`config.mk`:
```
export PLATFORM = ihp-sg13g2
export DESIGN_NAME = fifo_read_logic
export DESIGN_NICKNAME = d
export VERILOG_FILES = /design/src/rtl/fifo_read_logic.sv
export SDC_FILE = /design/constraint.sdc
export NUM_CORES = 1
export LEC_CHECK = 0
export ABC_CLOCK_PERIOD_IN_PS = 2940
export BUFFER_PORTS_ARGS = -buffer_cell sg13g2_buf_2
export CAP_MARGIN = 40
export CORE_AREA = 20 20 83 86
export DETAILED_ROUTE_END_ITERATION = 7
export DIE_AREA = 0 0 103 106
export GPL_TIMING_DRIVEN = 1
export PLACE_DENSITY = 0.58
export SLEW_MARGIN = 20
export SYNTH_ARGS = -nofsm -noshare
export SYNTH_HDL_FRONTEND = slang
export SYNTH_SLANG_ARGS = --single-unit
```
`constraint.sdc`:
```
create_clock -name clk -period 2.94 [get_ports clk]
set_clock_uncertainty 0.15 [all_clocks]
set_input_delay 0.294 -clock clk [delete_from_list [all_inputs] [get_ports clk]]
set_output_delay 0.294 -clock clk [all_outputs]
set_load 0.01 [all_outputs]
```
`src/rtl/fifo_read_logic.sv`:
```
// Read-side pointer/flag controller of a dual-clock FIFO (read clock domain).
// Keeps binary and Gray read pointers and derives empty, occupancy and underflow flags.
module fifo_read_logic #(
  parameter int unsigned DEPTH  = 3,
  parameter int unsigned PTR_SZ = 2
) (
  input  logic              clk,
  input  logic              rst,
  input  logic              rinc,
  input  logic [PTR_SZ-1:0] wq2_waddr_gray,
  output logic              rempty,
  output logic              read_en,
  output logic [PTR_SZ-1:0] raddr,
  output logic [PTR_SZ-1:0] raddr_gray,
  output logic [PTR_SZ-1:0] rcount,
  output logic              runderflow,
  output logic [1:0]        rstate
);

  localparam int unsigned CW = PTR_SZ + 1;

  typedef enum logic [1:0] {
    IDLE  = 2'b00,
    READ  = 2'b01,
    EMPTY = 2'b10
  } state_t;

  state_t            state;
  state_t            state_next;
  logic [PTR_SZ-1:0] waddr_bin;
  logic [PTR_SZ-1:0] raddr_next;
  logic [PTR_SZ-1:0] count_next;
  logic [CW-1:0]     diff;
  logic              pop;
  logic              empty_next;

  // Gray-to-binary: each bit is the XOR of all Gray bits at or above it
  always_comb begin
    waddr_bin = '0;
    for (int i = 0; i < int'(PTR_SZ); i++) begin
      waddr_bin[i] = ^(wq2_waddr_gray >> i);
    end
  end

  assign pop = rinc & ~rempty;

  // >= keeps the pointer inside 0..DEPTH-1 even if it were ever corrupted
  always_comb begin
    raddr_next = raddr;
    if (pop) begin
      if (raddr >= PTR_SZ'(DEPTH - 1)) raddr_next = '0;
      else                             raddr_next = raddr + PTR_SZ'(1);
    end
  end

  assign empty_next = (raddr_next == waddr_bin);

  always_comb begin
    diff       = {1'b0, waddr_bin} - {1'b0, raddr_next};
    count_next = diff[PTR_SZ-1:0];
    if (diff[CW-1]) begin
      count_next = PTR_SZ'(diff + CW'(DEPTH));
    end
  end

  // FSM state register
  always_ff @(posedge clk or negedge rst) begin
    if (!rst) state <= IDLE;
    else      state <= state_next;
  end

  // FSM next-state logic
  always_comb begin
    state_next = state;
    case (state)
      IDLE:    if (!empty_next) state_next = READ;
      READ:    if (empty_next)  state_next = EMPTY;
      EMPTY:   if (!empty_next) state_next = READ;
      default: state_next = IDLE;
    endcase
  end

  // FSM output: the state register is exported directly
  always_comb begin
    rstate = state;
  end

  // Pointer and flag registers
  always_ff @(posedge clk or negedge rst) begin
    if (!rst) begin
      raddr      <= '0;
      raddr_gray <= '0;
      rempty     <= 1'b1;
      read_en    <= 1'b0;
      rcount     <= '0;
      runderflow <= 1'b0;
    end else begin
      raddr      <= raddr_next;
      raddr_gray <= raddr_next ^ (raddr_next >> 1);
      rempty     <= empty_next;
      read_en    <= ~empty_next;
      rcount     <= count_next;
      runderflow <= rinc & rempty;
    end
  end

endmodule

```
==> results.toml, run 1 <==
[finish]
drive_above_1_share = 0.2143
n_antenna_cell = 0
stdcell_count = 84
syn_to_final_growth_pct = 13.89
fill_cells = 270
final_cell_mix = "buf_2, dfrbpq_1, o21ai_1, nor2_1, buf_1"
fin_util = 0.3192
fin_nets = 91
mostFrequentLayoutCell = "buf_2"

[die]
core-area_um2 = 3774
ios = 16
die_x_um = 103
start_util = 0.2803
die_y_um = 106
die_area_um2 = 10920
num_rows = 16
nWellTaps = 0

[timing]
post-route-min-period_ns = 1.217
worst_slew_pin_slew_ns = 0.1962
rsz0062_at_grt = "false"
slew_violations = 0
fmax_ghz = 0.8218
post-route-period-util = 0.4139
tns_ns = 0
drv_fanout = 0
slew_headroom = 0.9218
setup_viol = 0
hold_violations = 0
worst_slack_ns = 1.723

[synth]
yosysTopAreaCell = "dfrbpq_1"
syn-num-nets = 71
synth_top_area_frac = 0.4632
yosys_warnings = 1
netlist_area_um2 = 1058
ys_ff_latch = 10
netlist_instances = 66
ys_types = 23
syn_area_per_cell_um2 = 16.03
synth-seq-area-share = 0.4632
synth_area_leaders = "dfrbpq_1, o21ai_1, mux2_1, xor2_1, nor2_1"

[routing]
avgRoutedWirePerCell_um = 21.33
ant_nets = 0
first_iter_violations = 7
vias = 489
drc = 0
drt-total-wl_mm = 1.792
dr.pass1.iters = 4
viasPerCell = 5.821

[placed_design]
place.port_buffers = 15
dpl.cell_count = 81
routabilityCongestion = 0.4759
pre_cts_ws_ns = 1.637
dp_hpwl_mm = 1.491

[critical_path]
crit_path_start_kind = "flip-flop"
crit_path_max_fanout = 8
critPathCaptureType = "flip-flop"
worstPathArrival_ns = 1.11
required_ns = 2.83
reg2reg_slack_ns = 1.72
path_class = "flip-flop to flip-flop"

[cts]
post_cts_resized = 0
clk_latency_ns = 0.16
cts_buffers = 3
htree_num_levels = 1
clock_path_buffers = 2
cts_root_buf = "buf_2"
cts_tree = "done"
cts.sinks = 10
hold_buffers = 0
path_clk_slew_ns = 0.05
postCtsSetupBuffers = 0

[grt]
grt_overflow = 0
antenna_found_initial = 0
grt_max_degree = 9
grt.busiest_layer = "Metal2"
grt_pass1_wl_mm = 2.980
grt_use_metal4 = 0
grtUsageTotal = 0.02466
grt_pass1_vias = 500
metal3_usage = 0.03720
metal2_usage = 0.06575

[worst_hold_path]
hold_class = "primary input to flip-flop"

[pwr]
power_leakage_nw = 162.2
p_total_mw = 0.5598
ir_drop_uv = 557.1
p_per_area_nw_per_um2 = 464.6

[status]
status = "complete, no violations"

[flow_run]
drv_cap = 0
## worst paths after layout
check,depth (start not counted),to,from
worst min-delay path,2,runderflow,rinc
max in group asynchronous,2,rcount[1],rst
min in group asynchronous,1,runderflow,rst
worst max register to register,6,rcount[1],raddr[1]
worst max-delay path,6,rcount[1],raddr[1]
worst min register to register,1,runderflow,rempty
## area by class of cell
cell class,count,area (um2),share of cell area
clock buffers,3,27.22,0.02259
inverters,4,21.77,0.01807
multi-input cells,47,493.5,0.4096
flip-flops and latches,10,489.9,0.4066
repair buffers,20,172.4,0.1431
## critical path: stages (launching register included)
cell,delay [ns]
dfrbpq_1,0.20
buf_1,0.15
buf_1,0.18
nor2b_1,0.18
nand3_1,0.11
o21ai_1,0.06
a21o_1,0.09
## logic make-up after synthesis
family,share of synthesized area
AND/OR/NAND/NOR,0.1836
AO/OA/AOI/OAI,0.1629
flip-flops,0.4632
buffers and inverters,0.07033
XOR/XNOR,0.06862
multiplexers,0.05146
## metrics by stage
step                area [um2]  hold WS [ns]
global placement          1178        0.1514
detailed placement        1178        0.1488
CTS                       1205        0.1591
floorplan                 1058        0.1246
finish                    1205        0.1601
global route              1205        0.1582
## power breakdown
part	switching, mW	internal (mW)
clock network	0.0259	0.0203
registers	0.0244	0.269
logic	0.113	0.107
total	0.163	0.396
## state kept, by name (all words and copies together), names as in the netlist
| signal | count |
|---|---|
| rstate | 2 |
| raddr | 2 |
| raddr_gray | 1 |
| rempty | 1 |
| rcount | 2 |
| runderflow | 1 |
| read_en | 1 |
## per-layer routing
layer | wire length, um | share of wire | vias to the layer above
Metal5 | 0 | 0 | -
Metal4 | 9 | 0.0050 | 0
Metal3 | 779 | 0.43 | 2
Metal2 | 1003 | 0.56 | 219
Metal1 | - | - | 268
## synthesized netlist by cell type
master    count
and2_1        2
nor3_1        1
buf_2         1
buf_1         2
nand2b_1      1
nand2_1       4
a21o_1        2
nor2b_1       3
xnor2_1       2
nand3b_1      1
nand3_1       3
a21oi_1       3
inv_1         4
and3_1        1
dfrbpq_1     10
nor2_1        5
o21ai_1       8
xor2_1        3
a22oi_1       3
or3_1         1
a221oi_1      1
buf_4         2
mux2_1        3
Power figures use the tool's default switching activity.
==> run 2, diff against run 1 <==
--- a/config.mk
+++ b/config.mk
@@ -5,14 +5,14 @@
 export SDC_FILE = /design/constraint.sdc
 export NUM_CORES = 1
 export LEC_CHECK = 0
-export ABC_CLOCK_PERIOD_IN_PS = 2940
+export ABC_CLOCK_PERIOD_IN_PS = 1000
 export BUFFER_PORTS_ARGS = -buffer_cell sg13g2_buf_2
 export CAP_MARGIN = 40
 export CORE_AREA = 20 20 83 86
 export DETAILED_ROUTE_END_ITERATION = 7
 export DIE_AREA = 0 0 103 106
 export GPL_TIMING_DRIVEN = 1
-export PLACE_DENSITY = 0.58
+export PLACE_DENSITY = 0.59
 export SLEW_MARGIN = 20
 export SYNTH_ARGS = -nofsm -noshare
 export SYNTH_HDL_FRONTEND = slang
==> constraint.sdc (replaced) <==
create_clock -name clk -period 1 [get_ports clk]
set_clock_uncertainty 0.15 [all_clocks]
set_input_delay 0.1 -clock clk [delete_from_list [all_inputs] [get_ports clk]]
set_output_delay 0.1 -clock clk [all_outputs]
set_load 0.01 [all_outputs]
==> results.toml, run 2 (synthesis gave the netlist of run 1 again) <==
[cts]
clk_latency_ns = 0.16
clock_path_buffers = 2
cts.sinks = 10
cts_buffers = 3
htree_num_levels = 1
path_clk_slew_ns = 0.06
hold_buffers = 0
cts_root_buf = "buf_2"
cts_tree = "done"

[timing]
post-route-period-util = 1.022
worst_slack_ns = -0.02151
hold_violations = 0
worst_slew_pin_slew_ns = 0.1393
slew_headroom = 0.9444
post-route-min-period_ns = 1.022
slew_violations = 0
fmax_ghz = 0.9789
drv_fanout = 0
setup_viol = 2
rsz0062_at_grt = "true"

[die]
die_x_um = 103
ios = 16
die_area_um2 = 10920
num_rows = 16
die_y_um = 106
core-area_um2 = 3774
nWellTaps = 0
start_util = 0.2803

[finish]
fin_util = 0.3673
syn_to_final_growth_pct = 31.05
drive_above_1_share = 0.3402
n_antenna_cell = 0
fin_nets = 103
final_cell_mix = "buf_2, buf_1, o21ai_1, dfrbpq_1, nor2_1"
mostFrequentLayoutCell = "buf_2"

[critical_path]
reg2reg_slack_ns = -0.02
path_class = "flip-flop to flip-flop"
critPathTopFamily = "flip-flops"
path_buf_inv = 1
crit_path_start_kind = "flip-flop"
cp-startpoint = "rempty"
critPathSlowestCell = "dfrbpq_2"
r2r-start = "rempty"
required_ns = 0.89
worstPathArrival_ns = 0.92
reg2reg_to = "rcount[1]"
crit_chain = "and2_2, buf_8, mux2_1, o21ai_1, a21o_1"
crit_path_max_fanout = 6
slowest_delay_ns = 0.21
critPathCaptureType = "flip-flop"
reg2reg_depth = 5

[routing]
first_iter_violations = 33
drt-total-wl_mm = 2.074
metal2_length_mm = 1.239
wl_metal3_um = 828
dr.pass1.iters = 2
viasPerCell = 5.361
dr.max_layer_used = "Metal4"
vias = 520
metal4_length_um = 5
ant_nets = 0
drc = 0
avgRoutedWirePerCell_um = 21.38

[status]
status = "finished, violations left"
violations = "negative setup slack"

[pwr]
ir_drop_uv = 6728
p_per_area_nw_per_um2 = 1352
power_leakage_nw = 154.3

[grt]
grt_pass1_vias = 503
grtUsageTotal = 0.02717
antenna_found_initial = 0
grt_overflow = 0
grt_pass1_wl_mm = 3.182
grt_max_degree = 9

[flow_run]
drv_cap = 0

[placed_design]
dp_hpwl_mm = 1.663
routabilityCongestion = 0.4826
pre_cts_ws_ns = -0.03090
place.port_buffers = 15

[worst_hold_path]
hold_class = "primary input to asynchronous set/reset pin"
-- run 2: changes by cell type in the layout (fill, tap and decap cells not counted), sizes merged --
| cell | change |
|---|---|
| buf | +13 |
-- run 2: report_power, final --
part / switching, mW / internal, mW
Clock: 0.0815 / 0.0708
Combinational: 0.387 / 0.461
Sequential: 0.0723 / 0.801
-- run 2: cell type report --
cell class / instances / area [um2]
Clock buffer: 4 / 34.47
Fill cell: 259 / 2388
Inverter: 4 / 23.59
Multi-Input combinational cell: 47 / 504.4
Sequential cell: 10 / 495.3
Timing Repair Buffer: 32 / 328.4
-- run 2: what timing repair did --
action | CTS | global route
pin swaps | 2 | 5
setup buffers | 1 | 1
gates resized for setup | 4 | 8
setup endpoints to repair | 5 | 6
-- run 2: worst max-delay path by stage --
stage	slack [ns]	to	depth (start not counted)
2_1_floorplan	-0.05	rstate[1]	5
3_5_place_dp	-0.03	rstate[1]	4
4_1_cts	-0.01	rcount[1]	5
5_1_grt	-0.07	rstate[1]	4
6_report	-0.02	rcount[1]	5
3_3_place_gp	-0.01	rstate[1]	5
-- run 2: metrics by stage --
| stage | total power, mW | cells | TNS, ns | instance area [um2] | hold WS [ns] |
|---|---|---|---|---|---|
| floorplan | 1.324 | 66 | -0.05482 | 1069 | 0.04013 |
| global placement | 1.614 | 91 | -0.01499 | 1281 | 0.1484 |
| detailed placement | 1.634 | 91 | -0.04258 | 1281 | 0.1478 |
| CTS | 1.807 | 96 | -0.01917 | 1334 | 0.02119 |
| global route | 1.991 | 97 | -0.2477 | 1386 | 0.01811 |
| finish | 1.875 | 97 | -0.03656 | 1386 | 0.02454 |
-- run 2: routing by layer --
layer   global-route usage  vias up
Metal5                   0        -
Metal4                   0        0
Metal3             0.03950        2
Metal2             0.07448      224
Metal1                   -      294
==> run 3, diff against run 2 <==
--- a/config.mk
+++ b/config.mk
@@ -5,14 +5,15 @@
 export SDC_FILE = /design/constraint.sdc
 export NUM_CORES = 1
 export LEC_CHECK = 0
-export ABC_CLOCK_PERIOD_IN_PS = 1000
+export ABC_CLOCK_PERIOD_IN_PS = 1100
 export BUFFER_PORTS_ARGS = -buffer_cell sg13g2_buf_2
-export CAP_MARGIN = 40
+export CELL_PAD_IN_SITES_DETAIL_PLACEMENT = 1
+export CELL_PAD_IN_SITES_GLOBAL_PLACEMENT = 1
 export CORE_AREA = 20 20 83 86
 export DETAILED_ROUTE_END_ITERATION = 7
 export DIE_AREA = 0 0 103 106
 export GPL_TIMING_DRIVEN = 1
-export PLACE_DENSITY = 0.59
+export PLACE_DENSITY = 0.68
 export SLEW_MARGIN = 20
 export SYNTH_ARGS = -nofsm -noshare
 export SYNTH_HDL_FRONTEND = slang
==> constraint.sdc (replaced) <==
create_clock -name clk -period 1.1 [get_ports clk]
set_clock_uncertainty 0.15 [all_clocks]
set_input_delay 0.11 -clock clk [delete_from_list [all_inputs] [get_ports clk]]
set_output_delay 0.11 -clock clk [all_outputs]
set_load 0.01 [all_outputs]
==> results.toml, run 3 (synthesis gave the netlist of run 1 again) <==
[timing]
rsz0062_at_grt = "true"
slew_violations = 0
worst_slew_pin_slew_ns = 0.1678
hold_violations = 0
fmax_ghz = 0.9479
tns_ns = 0
setup_viol = 0
worst_slack_ns = 0.04499
post-route-period-util = 0.9591
slew_headroom = 0.9331
fin_hold_ws_ns = 0.007334
post-route-min-period_ns = 1.055
drv_fanout = 0

[critical_path]
crit_path_max_fanout = 3
critPathTopFamily = "simple AND/OR/NAND/NOR gates"
critPathCaptureType = "flip-flop"
critPathSlowestCell = "dfrbpq_2"
slowest_delay_ns = 0.20
crit_path_start_kind = "flip-flop"
crit_chain = "and2_2, mux2_1, o21ai_1, and3_1"
path_class = "flip-flop to flip-flop"
path_buf_inv = 0
required_ns = 0.99
r2r-start = "rempty"
worstPathArrival_ns = 0.95
cp-startpoint = "rempty"

[cts]
cts_root_buf = "buf_2"
path_clk_slew_ns = 0.05
clk_latency_ns = 0.16
htree_num_levels = 1
cts_tree = "done"
cts_buffers = 3
postCtsSetupBuffers = 0
cts.sinks = 10
clock_path_buffers = 2

[finish]
seq_area_um2 = 493.5
fin_util = 0.3404
syn_to_final_growth_pct = 21.44
fill_cells = 282
n_antenna_cell = 0
finalInstanceArea_um2 = 1285
drive_above_1_share = 0.2889
fin_nets = 97
stdcell_count = 90
multiInputGateArea_um2 = 499.0
final_cell_mix = "buf_2, o21ai_1, dfrbpq_1, buf_1, nor2_1"
mostFrequentLayoutCell = "buf_2"

[grt]
antenna_found_initial = 0
grt_pass1_wl_mm = 3.290
grt_overflow = 0
grtUsageTotal = 0.02842
grt_pass1_vias = 527
grt_max_degree = 9

[flow_run]
drv_cap = 0

[routing]
drc = 0
dr.pass1.iters = 4
vias = 478
metal2_length_mm = 1.259
avgRoutedWirePerCell_um = 22.97
wl_metal3_um = 807
dr.max_layer_used = "Metal3"
drt-total-wl_mm = 2.067
ant_nets = 0
viasPerCell = 5.311
metal4_length_um = 0
first_iter_violations = 26

[die]
die_area_um2 = 10920
num_rows = 16
die_x_um = 103
start_util = 0.2803
nWellTaps = 0
die_y_um = 106
ios = 16
core-area_um2 = 3774

[pwr]
ir_drop_uv = 6220
p_total_mw = 1.585
p_per_area_nw_per_um2 = 1233
power_leakage_nw = 153.0

[placed_design]
dp_hpwl_mm = 1.697
routabilityCongestion = 0.4710
pre_cts_ws_ns = -0.008465
place.port_buffers = 15
post_dp_cell_area_um2 = 1241
dpl.cell_count = 87

[worst_hold_path]
hold_class = "primary input to asynchronous set/reset pin"

[status]
status = "complete, no violations"
## run 3: report_power, final
group          switching (mW)  internal, mW
logic                   0.333         0.340
registers              0.0632         0.726
clock network          0.0675        0.0541
## run 3: worst paths after layout
path	slack (ns)	to	depth (start not counted)
worst max-delay path	0.04	rstate[1]	4
worst min-delay path	0.007	rempty	1
worst max register to register	0.04	rstate[1]	4
worst min register to register	0.16	rstate[0]	1
max in group asynchronous	0.56	raddr_gray[0]	2
min in group clk	0.06	rcount[0]	3
## run 3: final cells by class
class / count / area share
inverter: 4 / 0.01695
sequential: 10 / 0.3842
timing repair buffer: 26 / 0.1893
multi-input combinational: 47 / 0.3884
clock buffer: 3 / 0.02119
## run 3: timing repair
action	CTS	global route
pin swaps	1	4
resized for setup	2	4
endpoints found under the setup margin	6	7
hold buffers	0	0
hold endpoints to repair	0	0
## run 3: worst reg2reg max path, delay by kind of cell (launching register included)
kind / cells / stage delay [ns]
AND/OR/NAND/NOR: 2 / 0.28
flip-flops: 1 / 0.20
multiplexers: 1 / 0.17
AO/OA/AOI/OAI: 1 / 0.14
## run 3: per-layer routing
| metal | vias up | global-route usage |
|---|---|---|
| Metal1 | 283 | - |
| Metal5 | - | 0 |
| Metal4 | 0 | 0 |
| Metal2 | 195 | 0.08138 |
| Metal3 | 0 | 0.03884 |
